## src/rtl/excp_commit_pkg.sv

```systemverilog
// Shared constants and types for the WB exception commit block: ecodes, estat.is
// bit positions, timer config bit positions, FSM/commit encodings.
package excp_commit_pkg;

    localparam int FLUSH_CYC_DEF = 2;

    localparam logic [5:0] ECODE_INT  = 6'h00;
    localparam logic [5:0] ECODE_SYS  = 6'h0B;
    localparam logic [5:0] ECODE_TLBR = 6'h3F;

    localparam int IS_HWI_LO = 2;
    localparam int IS_TI     = 11;
    localparam int IS_IPI    = 12;

    localparam int TMR_EN_BIT  = 0;
    localparam int TMR_PER_BIT = 1;

    typedef enum logic {
        ST_IDLE  = 1'b0,
        ST_FLUSH = 1'b1
    } state_t;

    typedef enum logic [1:0] {
        CM_NONE,
        CM_INT,
        CM_EXC,
        CM_ERTN
    } commit_t;

    // TLB refill exceptions vector to their own entry point.
    function automatic logic [31:0] excp_target(input logic [5:0]  ecode,
                                                input logic [31:0] eentry,
                                                input logic [31:0] tlbrentry);
        return (ecode == ECODE_TLBR) ? tlbrentry : eentry;
    endfunction

endpackage

```

## src/rtl/excp_timer.sv

```systemverilog
// Interval timer feeding estat.is[11]; only built when TIMER_EN is defined.
// Config word: {initval[W-1:2], periodic, en}; loads {initval, 2'b00}.
`ifdef TIMER_EN
module excp_timer
    import excp_commit_pkg::*;
#(
    parameter int TIMER_WID = 32
) (
    input  logic                 clk,
    input  logic                 rst_n,
    input  logic                 cfg_we,
    input  logic [TIMER_WID-1:0] cfg,
    input  logic                 clr,
    output logic [TIMER_WID-1:0] val,
    output logic                 ti
);

    logic [TIMER_WID-1:0] cnt_reg;
    logic [TIMER_WID-1:0] reload_reg;
    logic                 en_reg;
    logic                 per_reg;
    logic                 ti_reg;
    logic                 expire;

    assign expire = !cfg_we && en_reg && (cnt_reg == TIMER_WID'(1));
    assign val    = cnt_reg;
    assign ti     = ti_reg;

    always_ff @(posedge clk or negedge rst_n) begin
        if (!rst_n) begin
            cnt_reg    <= '0;
            reload_reg <= '0;
            en_reg     <= 1'b0;
            per_reg    <= 1'b0;
            ti_reg     <= 1'b0;
        end else begin
            if (cfg_we) begin
                reload_reg <= {cfg[TIMER_WID-1:2], 2'b00};
                cnt_reg    <= {cfg[TIMER_WID-1:2], 2'b00};
                en_reg     <= cfg[TMR_EN_BIT];
                per_reg    <= cfg[TMR_PER_BIT];
            end else if (en_reg && cnt_reg != '0) begin
                // One-shot parks at zero; periodic goes straight back to the reload value.
                if (expire)
                    cnt_reg <= per_reg ? reload_reg : '0;
                else
                    cnt_reg <= cnt_reg - TIMER_WID'(1);
            end
            if (clr)
                ti_reg <= 1'b0;
            else if (expire)
                ti_reg <= 1'b1;
        end
    end

endmodule
`endif

```

## src/rtl/excp_commit.sv

```systemverilog
// WB-stage commit of interrupts/exceptions/ertn into the CSR exception write port,
// plus flush/redirect and estat.is upkeep. Define TIMER_EN to add the interval timer.
module excp_commit
    import excp_commit_pkg::*;
#(
    parameter int FLUSH_CYC = FLUSH_CYC_DEF
`ifdef TIMER_EN
    ,
    parameter int TIMER_WID = 32
`endif
) (
    input  logic        clk,
    input  logic        rst_n,
    input  logic        wb_valid,
    input  logic [31:0] wb_pc,
    input  logic        wb_excp,
    input  logic [5:0]  wb_ecode,
    input  logic [8:0]  wb_esubcode,
    input  logic        wb_badv_we,
    input  logic [31:0] wb_badv,
    input  logic        wb_ertn,
    input  logic        csr_inst_we,
    input  logic        tlb_we,
    input  logic [7:0]  hwi,
    input  logic        ipi,
`ifdef TIMER_EN
    input  logic                 tmr_cfg_we,
    input  logic [TIMER_WID-1:0] tmr_cfg,
    input  logic                 tmr_clr,
    output logic [TIMER_WID-1:0] tmr_val,
`endif
    input  logic [1:0]  csr_plv,
    input  logic        csr_ie,
    input  logic [1:0]  csr_pplv,
    input  logic        csr_pie,
    input  logic [12:0] csr_lie,
    input  logic [12:0] csr_is,
    input  logic [1:0]  csr_swi,
    input  logic [31:0] csr_era,
    input  logic [31:0] csr_badv,
    input  logic [31:0] csr_eentry,
    input  logic [31:0] csr_tlbrentry,
    output logic        excp_we,
    output logic [1:0]  wr_plv,
    output logic        wr_ie,
    output logic [1:0]  wr_pplv,
    output logic        wr_pie,
    output logic [5:0]  wr_ecode,
    output logic [8:0]  wr_esubcode,
    output logic [12:0] wr_is,
    output logic [31:0] wr_era,
    output logic [31:0] wr_badv,
    output logic        flush,
    output logic        redirect_valid,
    output logic [31:0] redirect_pc
);

    localparam int CNT_W = (FLUSH_CYC > 1) ? $clog2(FLUSH_CYC) : 1;

    state_t             state_reg, state_next;
    logic [CNT_W-1:0]   cnt_reg;
    logic [7:0]         hwi_s1, hwi_s2;
    logic               ti;
    logic [12:0]        is_s;
    commit_t            commit;
    logic               is_upd;
    logic               we_next, ie_next, pie_next;
    logic [1:0]         plv_next, pplv_next;
    logic [5:0]         ecode_next;
    logic [8:0]         esubcode_next;
    logic [31:0]        era_next, badv_next, rpc_next;

`ifdef TIMER_EN
    excp_timer #(.TIMER_WID(TIMER_WID)) u_timer (
        .clk    (clk),
        .rst_n  (rst_n),
        .cfg_we (tmr_cfg_we),
        .cfg    (tmr_cfg),
        .clr    (tmr_clr),
        .val    (tmr_val),
        .ti     (ti)
    );
`else
    assign ti = 1'b0;
`endif

    always_ff @(posedge clk or negedge rst_n) begin
        if (!rst_n) begin
            hwi_s1 <= '0;
            hwi_s2 <= '0;
        end else begin
            hwi_s1 <= hwi;
            hwi_s2 <= hwi_s1;
        end
    end

    always_comb begin
        is_s                  = '0;
        is_s[1:0]             = csr_swi;
        is_s[IS_HWI_LO +: 8]  = hwi_s2;
        is_s[IS_TI]           = ti;
        is_s[IS_IPI]          = ipi;
    end

    always_comb begin
        commit = CM_NONE;
        if (state_reg == ST_IDLE && wb_valid) begin
            if (csr_ie && |(csr_is & csr_lie))
                commit = CM_INT;
            else if (wb_excp)
                commit = CM_EXC;
            else if (wb_ertn)
                commit = CM_ERTN;
        end
    end

    // Another CSR writer this cycle would lose to the exception port, so hold off.
    assign is_upd = (is_s[12:2] != csr_is[12:2]) && !csr_inst_we && !tlb_we;

    always_ff @(posedge clk or negedge rst_n) begin
        if (!rst_n) begin
            state_reg <= ST_IDLE;
            cnt_reg   <= '0;
        end else begin
            state_reg <= state_next;
            cnt_reg   <= (state_reg == ST_FLUSH) ? cnt_reg + CNT_W'(1) : '0;
        end
    end

    always_comb begin
        state_next = state_reg;
        case (state_reg)
            ST_IDLE:  if (commit != CM_NONE) state_next = ST_FLUSH;
            ST_FLUSH: if (cnt_reg == CNT_W'(FLUSH_CYC - 1)) state_next = ST_IDLE;
            default:  state_next = ST_IDLE;
        endcase
    end

    always_comb begin
        we_next       = (commit != CM_NONE) || is_upd;
        plv_next      = csr_plv;
        ie_next       = csr_ie;
        pplv_next     = csr_pplv;
        pie_next      = csr_pie;
        ecode_next    = wr_ecode;
        esubcode_next = wr_esubcode;
        era_next      = csr_era;
        badv_next     = csr_badv;
        rpc_next      = redirect_pc;
        case (commit)
            CM_INT, CM_EXC: begin
                pplv_next     = csr_plv;
                pie_next      = csr_ie;
                plv_next      = 2'd0;
                ie_next       = 1'b0;
                era_next      = wb_pc;
                if (wb_badv_we) badv_next = wb_badv;
                ecode_next    = (commit == CM_INT) ? ECODE_INT : wb_ecode;
                esubcode_next = (commit == CM_INT) ? 9'd0 : wb_esubcode;
                rpc_next      = excp_target(ecode_next, csr_eentry, csr_tlbrentry);
            end
            CM_ERTN: begin
                plv_next = csr_pplv;
                ie_next  = csr_pie;
                rpc_next = csr_era;
            end
            default: ;
        endcase
    end

    assign flush = (state_reg == ST_FLUSH);

    always_ff @(posedge clk or negedge rst_n) begin
        if (!rst_n) begin
            excp_we        <= 1'b0;
            redirect_valid <= 1'b0;
            redirect_pc    <= '0;
            wr_plv         <= '0;
            wr_ie          <= 1'b0;
            wr_pplv        <= '0;
            wr_pie         <= 1'b0;
            wr_ecode       <= '0;
            wr_esubcode    <= '0;
            wr_is          <= '0;
            wr_era         <= '0;
            wr_badv        <= '0;
        end else begin
            excp_we        <= we_next;
            redirect_valid <= (commit != CM_NONE);
            if (commit != CM_NONE) redirect_pc <= rpc_next;
            if (we_next) begin
                wr_plv      <= plv_next;
                wr_ie       <= ie_next;
                wr_pplv     <= pplv_next;
                wr_pie      <= pie_next;
                wr_ecode    <= ecode_next;
                wr_esubcode <= esubcode_next;
                wr_is       <= is_s;
                wr_era      <= era_next;
                wr_badv     <= badv_next;
            end
        end
    end

endmodule

```

## config.mk

```make
export PLATFORM = asap7
export DESIGN_NAME = excp_commit
export DESIGN_NICKNAME = d
export VERILOG_FILES = /design/src/rtl/excp_commit_pkg.sv /design/src/rtl/excp_timer.sv /design/src/rtl/excp_commit.sv
export SDC_FILE = /design/constraint.sdc
export NUM_CORES = 1
export LEC_CHECK = 0
export BUFFER_PORTS_ARGS = -buffer_cell BUFx2_ASAP7_75t_R
export CORE_MARGIN = 1.5
export CORE_UTILIZATION = 45
export CORNER = TC
export DETAILED_ROUTE_END_ITERATION = 8
export PLACE_DENSITY = 0.87
export SYNTH_ARGS = -nofsm -noshare
export SYNTH_HDL_FRONTEND = slang
export SYNTH_SLANG_ARGS = --single-unit
```

## constraint.sdc

```tcl
# times in ps, capacitances in fF
create_clock -name clk -period 450 [get_ports clk]
set_input_delay 22.5 -clock clk [delete_from_list [all_inputs] [get_ports clk]]
set_output_delay 22.5 -clock clk [all_outputs]
set_load 2 [all_outputs]
```

==> results of run 1 <==
## worst max-delay path: cells and delay by family (launching register included)
| kind | cells | cell delay [ps] |
|---|---|---|
| xor+xnor | 1 | 39 |
| simple gates | 1 | 41 |
| compound gates | 3 | 123 |
| flops | 1 | 64 |
| buf+inv | 2 | 79 |
## synthesized netlist by cell type, drive strengths merged
library cell | instances | share of area (%)
AND2 | 37 | 2.7
AND3 | 35 | 2.6
AND4 | 3 | 0.26
AO21 | 36 | 2.7
AO211 | 1 | 0.20
AO22 | 17 | 1.9
AO221 | 70 | 8.6
AO222 | 1 | 0.15
AOI21 | 3 | 0.29
AOI22 | 38 | 4.7
BUF | 73 | 5.0
DFFASRHQN | 148 | 47
INV | 191 | 7.0
NAND2 | 36 | 2.7
NOR2 | 2 | 0.15
NOR3 | 2 | 0.49
OA21 | 42 | 3.6
OA31 | 2 | 0.37
OA33 | 32 | 3.9
OAI21 | 4 | 0.39
OR2 | 1 | 0.074
OR3 | 33 | 2.4
OR4 | 15 | 1.3
OR5 | 1 | 0.098
TIEHI | 1 | 0.037
TIELO | 1 | 0.037
XNOR2 | 7 | 0.97
XOR2 | 1 | 0.14
## final timing paths
kind | start | to | slack, ps | cells past startpoint
min | csr_ie | wr_pie | 5 | 4
max | hwi_s2[2] | wr_badv[10] | 64 | 7
min in group asynchronous | rst_n | wr_badv[14] | 10 | 4
min reg2reg | hwi_s1[3] | hwi_s2[3] | 47 | 1
max reg2reg | hwi_s2[2] | wr_badv[10] | 64 | 7
max in group asynchronous | rst_n | wr_era[12] | 338 | 5
## power by group through the flow
| stage | logic (mW) | clock network, mW | registers, mW |
|---|---|---|---|
| after floorplan | 0.568 | 0 | 0.660 |
| after global placement | 0.831 | 0 | 0.668 |
| after detailed placement | 0.841 | 0 | 0.671 |
| after CTS | 0.972 | 0.357 | 0.662 |
| after global routing | 1.12 | 0.371 | 0.675 |
| final | 1.09 | 0.361 | 0.670 |
## final cells by class
class,count,area [um^2]
Inverter,191,8.35
Multi-Input combinational cell,419,48.2
Clock buffer,19,3.65
Tap cell,118,3.44
Sequential cell,148,56.1
Tie cell,150,6.56
Timing Repair Buffer,895,65.8
Fill cell,943,64.4
Clock inverter,12,1.60
## routing by layer
metal | track usage, % | up-vias
M7 | 0 | -
M1 | - | 4718
M5 | 7.72 | 4
M2 | 25.7 | 6902
M4 | 4.96 | 397
M6 | 0 | 2
M3 | 26.8 | 1792
## per-stage QoR
stage               setup slack (ps)  utilization, %  area [um^2]
floorplan                        150               -          125
global placement                 108            59.1          152
detailed placement               102            59.1          152
CTS                             79.2            69.4          179
global route                    57.6            75.1          194
finish                          64.0            75.1          194
## cells by family after synthesis
family | after synthesis | synth area share, %
simple gates | 165 | 12.8
xor+xnor | 8 | 1.11
buf+inv | 264 | 12.0
flops | 148 | 47.3
compound gates | 246 | 26.7
other cells | 2 | 0.0737
==> impl_metrics.ini, run 1 <==
[outcome]
run_status = complete, no violations

[sta]
max_freq_ghz = 2.59
clock-skew-final_ps = 5.68
timing.final.crit_period_ps = 386
final-max-slew-violation-count = 0
finalSetupViolCount = 0
tightest_slew_ps = 267
fin_setup_tns_ps = 0
fin_hold_ws_ps = 5.32
setup_repair_after_global_routing_missed_its_margin = no
report.final.hold_viol_count = 0
period_share_pct = 85.8
max-slew-margin-rel_pct = 16.6

[critical_path]
worstSetupPathType = reg -> reg
timing.critical_path.required_ps = 514
critical_path.slowest_cell = OA33x2
arrival_ps = 450
critical_path_peak_fanout = 40
worstSetupEndpointType = flip-flop
cell_by_cell_trace_of_the_critical_path = XNOR2x2 > OR4x1 > OA31x2 > BUFx3 > OA33x2 > AOI22x1 > BUFx2
cp-start-kind = flip-flop
crit_path_max_incr_delay_ps = 66

[pwr]
peak_supply_drop_mv = 6.62
power.share.switching_pct = 37.4
clock_power_share_pct = 17.0
powerDensity_nw_per_um2 = 11000
cellLeakagePower_nw = 139
power_mw = 2.12
share_seq_of_total_power_pct = 31.6
power_frac_comb_pct = 51.4
cell_internal_pwr_mw = 1.33
power_switching_mw = 0.794

[cells_and_area]
fin_nets = 2080
area_overhead_of_the_layout_relative_to_synthesis_pct = 63.2
layout.cells.most_common = BUFx2
post_layout_nonfiller_instances = 1952
commonest_cells_after_routing_fill_and_taps_aside = 881 x BUFx2, 191 x INVx1, 148 x DFFASRHQNx1, 148 x TIEHIx1, 70 x AO221x1
number_of_antenna_repair_diodes = 0
reg.largest.list = redirect_pc (32), wr_badv (32), wr_era (32)
drive_gt1_share_pct = 57.3

[logic_synthesis]
synth.ff_latch_count = 148
synth_cells = 833
synth_warnings = 1
synthesis.area_um2 = 119
synth_sequential_area_ratio_pct = 47.3
syn_avg_cell_area_um2 = 0.142
yosysUniqueCellTypes = 32

[floorplanning]
initial_utilization_pct = 46.0
placement_rows = 59
dieHeight_um = 19.2
die_area_um2 = 370
num_io_pins = 391
fp.coreArea_um2 = 258
die_w_um = 19.2

[routing]
drt_drc_violations_left = 0
route.detailed.vias_per_inst = 7.08
dr.max_layer_used = M7
drt_pre_antenna_iters = 4
detail-route-antenna-nets = 0
drt-total-wl_um = 4940
drt_first_iter_violations = 509
avgRoutedWirePerCell_um = 2.53
route.m3.wl_um = 2460
wl_m2_um = 1210
num_vias = 13815
m4WireLength_um = 792

[clock_network]
postCtsSetupRepairBufs = 0
clkSlewWorstSetupHoldPaths_ps = 18
cts_inserted_buffers = 17
post_cts_resize_count = 0
clock_tree_from_tritoncts = built
cts_h_tree_depth = 4
clk-insertion-delay-late_ps = 85
cts_hold_repair.buffers = 293
cts.sink_count = 148
cts.path.max_buffers = 2
clockRootBuffer = BUFx4

[grt]
grt_pass1_wl_um = 6200
grt_use_total_pct = 13.2
grt_pass1_vias = 11604
globalRouteOverflowTotal = 0
grt_max_degree = 85

[placement]
dp_hpwl_um = 2800
gp_routability_congestion = 0.575
placed_cells = 1428
place.port_buffers = 388

[hold_path]
worst_min_path_class = in -> reg

[run]
drv_cap = 0
Power figures use the tool's default switching activity.
==> run 2: changes to the inputs <==
--- a/config.mk
+++ b/config.mk
@@ -10,7 +10,7 @@
 export CORE_UTILIZATION = 45
 export CORNER = TC
 export DETAILED_ROUTE_END_ITERATION = 8
-export PLACE_DENSITY = 0.87
+export PLACE_DENSITY_LB_ADDON = 0.2
 export SYNTH_ARGS = -nofsm -noshare
 export SYNTH_HDL_FRONTEND = slang
 export SYNTH_SLANG_ARGS = --single-unit
==> constraint.sdc (replaced) <==
# times in ps, capacitances in fF
create_clock -name clk -period 450 [get_ports clk]
set_input_delay 45 -clock clk [delete_from_list [all_inputs] [get_ports clk]]
set_output_delay 45 -clock clk [all_outputs]
set_load 2 [all_outputs]
==> run 2 against run 1 <==
Compared with the run above:
- hold slack got worse by 1.3 ps
- die area unchanged
- via count decreased by 13%
- global-route usage decreased by 0.57 points
- fmax increased by 0.49%
- critical path type unchanged
- count of clock-buffer cells in the layout decreased by 2
- sequential power decreased by 1%
- sequential cell count unchanged
- cell count decreased by 10%
- final area decreased by 7.0%
- worst setup slack improved by 1.9 ps
==> impl_metrics.ini, run 2 (synthesized netlist as in run 1, its figures left out) <==
[critical_path]
arrival_ps = 450
timing.critical_path.required_ps = 515
crit-reg2reg-launch = hwi_s2[4]
critPathLaunch = hwi_s2[4]
cp-start-kind = flip-flop
worstSetupEndpoint = wr_badv[28]
crit_path_max_incr_delay_ps = 67
rrSetupSlack_ps = 66
cell_by_cell_trace_of_the_critical_path = XNOR2x2 > OR4x1 > OA31x2 > BUFx3 > OA33x2 > AOI22x1 > BUFx2
worst-r2r-cell-count = 7
critical_path.slowest_cell = OA33x2
critical_path_peak_fanout = 43
r2r-end = wr_badv[28]
worstSetupEndpointType = flip-flop
worstSetupPathType = reg -> reg

[routing]
num_vias = 11998
drt_first_iter_violations = 407
avgRoutedWirePerCell_um = 2.32
drt-total-wl_um = 4070
drt_pre_antenna_iters = 4
drt_drc_violations_left = 0
detail-route-antenna-nets = 0
route.detailed.vias_per_inst = 6.84

[grt]
grt_use_total_pct = 12.6
grt_pass1_wl_um = 5940
grt_max_degree = 68
globalRouteOverflowTotal = 0
grt_pass1_vias = 11182

[outcome]
run_status = complete, no violations

[sta]
fin_hold_ws_ps = 4.02
max_freq_ghz = 2.60
fin_setup_tns_ps = 0
finalSetupViolCount = 0
layout_setup_ws_ps = 65.9
final-max-slew-violation-count = 0
max-slew-margin-rel_pct = 19.1
clock-skew-final_ps = 6.90
report.final.hold_viol_count = 0
setup_repair_after_global_routing_missed_its_margin = no
tightest_slew_ps = 259
timing.final.crit_period_ps = 384
period_share_pct = 85.3

[clock_network]
cts_h_tree_depth = 4
cts_inserted_buffers = 17
clkSlewWorstSetupHoldPaths_ps = 20
cts.path.max_buffers = 2
postCtsSetupRepairBufs = 0
clockRootBuffer = BUFx4
clock_tree_from_tritoncts = built
cts_hold_repair.buffers = 271
cts.sink_count = 148
clk-insertion-delay-late_ps = 87
post_cts_resize_count = 0

[pwr]
powerDensity_nw_per_um2 = 11100
power_mw = 1.99
peak_supply_drop_mv = 5.09
cellLeakagePower_nw = 124

[floorplanning]
die_area_um2 = 370
initial_utilization_pct = 46.0
fp.coreArea_um2 = 258
num_io_pins = 391
die_w_um = 19.2
placement_rows = 59
dieHeight_um = 19.2

[cells_and_area]
commonest_cells_after_routing_fill_and_taps_aside = 677 x BUFx2, 191 x INVx1, 148 x DFFASRHQNx1, 148 x TIEHIx1, 70 x AO221x1
number_of_antenna_repair_diodes = 0
post_layout_nonfiller_instances = 1753
reg.largest.list = redirect_pc (32), wr_badv (32), wr_era (32)
drive_gt1_share_pct = 52.1
layout.cells.most_common = BUFx2
fin_nets = 1880
area_overhead_of_the_layout_relative_to_synthesis_pct = 51.8

[placement]
detailedPlace.worstSlack_ps = 105
gp_routability_congestion = 0.585
place.port_buffers = 388
placed_cells = 1431
dp_hpwl_um = 2740

[hold_path]
worst_min_path_class = in -> reg

[run]
drv_cap = 0
run 2: changes by cell type in the layout (fill, tap and decap cells not counted):
cell and change:
BUFx3 +4, INVx3 +1, CKINVDCx5p33 +1, BUFx2 -204
BUFx10 -1, INVx5 -2, INVx4 -2, CKINVDCx8 +1
BUFx6f -1, INVx8 +1, CKINVDCx6p67 +2, INVx6 +1
run 2: critical path, delay by kind of cell, from the launching register on:
| family | cells | cell delay [ps] |
|---|---|---|
| xor gates and xnor gates | 1 | 38 |
| AOI/OAI and AO/OA | 3 | 120 |
| buffers and inverters | 2 | 73 |
| and+or+nand+nor | 1 | 42 |
| DFF | 1 | 64 |
run 2: power by group:
| part | switching, mW | leakage (nW) | internal [mW] |
|---|---|---|---|
| sequential | 0.0674 | 25.9 | 0.593 |
| clock | 0.189 | 7.17 | 0.178 |
| combinational | 0.486 | 91.5 | 0.481 |
| total | 0.743 | 124 | 1.25 |
run 2: worst min path at each step:
| stage | from | to | slack (ps) | depth (start not counted) |
|---|---|---|---|---|
| after floorplan | rst_n | cnt_reg | 24 | 0 |
| final | csr_era[30] | redirect_pc[30] | 4 | 3 |
| after global placement | hwi_s1[7] | hwi_s2[7] | 47 | 1 |
| after CTS | csr_plv[0] | wr_pplv[0] | 0.2 | 3 |
| after detailed placement | hwi_s1[0] | hwi_s2[0] | 47 | 1 |
| after global routing | ipi | wr_is[12] | 0.05 | 4 |
run 2: final cells by class:
class / count / area (um^2)
clock inverters: 15 / 2.90
inverters: 191 / 8.35
well taps: 118 / 3.44
clock buffers: 17 / 3.37
repair buffers: 695 / 51.2
fillers: 1301 / 78.0
flip-flops and latches: 148 / 56.1
tie cells: 150 / 6.56
multi-input cells: 419 / 48.2
run 2: through the flow:
step | area [um^2] | utilization (%)
after floorplan | 125 | -
after global placement | 153 | 59.2
after detailed placement | 153 | 59.2
after CTS | 179 | 69.3
after global routing | 180 | 69.8
final | 180 | 69.8
run 2: per-layer routing:
| layer | global-route usage, % | routed length [um] | up-vias |
|---|---|---|---|
| M7 | 0.138 | 5 | - |
| M6 | 0 | 0 | 6 |
| M5 | 6.32 | 355 | 8 |
| M4 | 5.72 | 665 | 277 |
| M3 | 23.8 | 1830 | 1241 |
| M2 | 26.7 | 1220 | 6146 |
| M1 | - | - | 4320 |
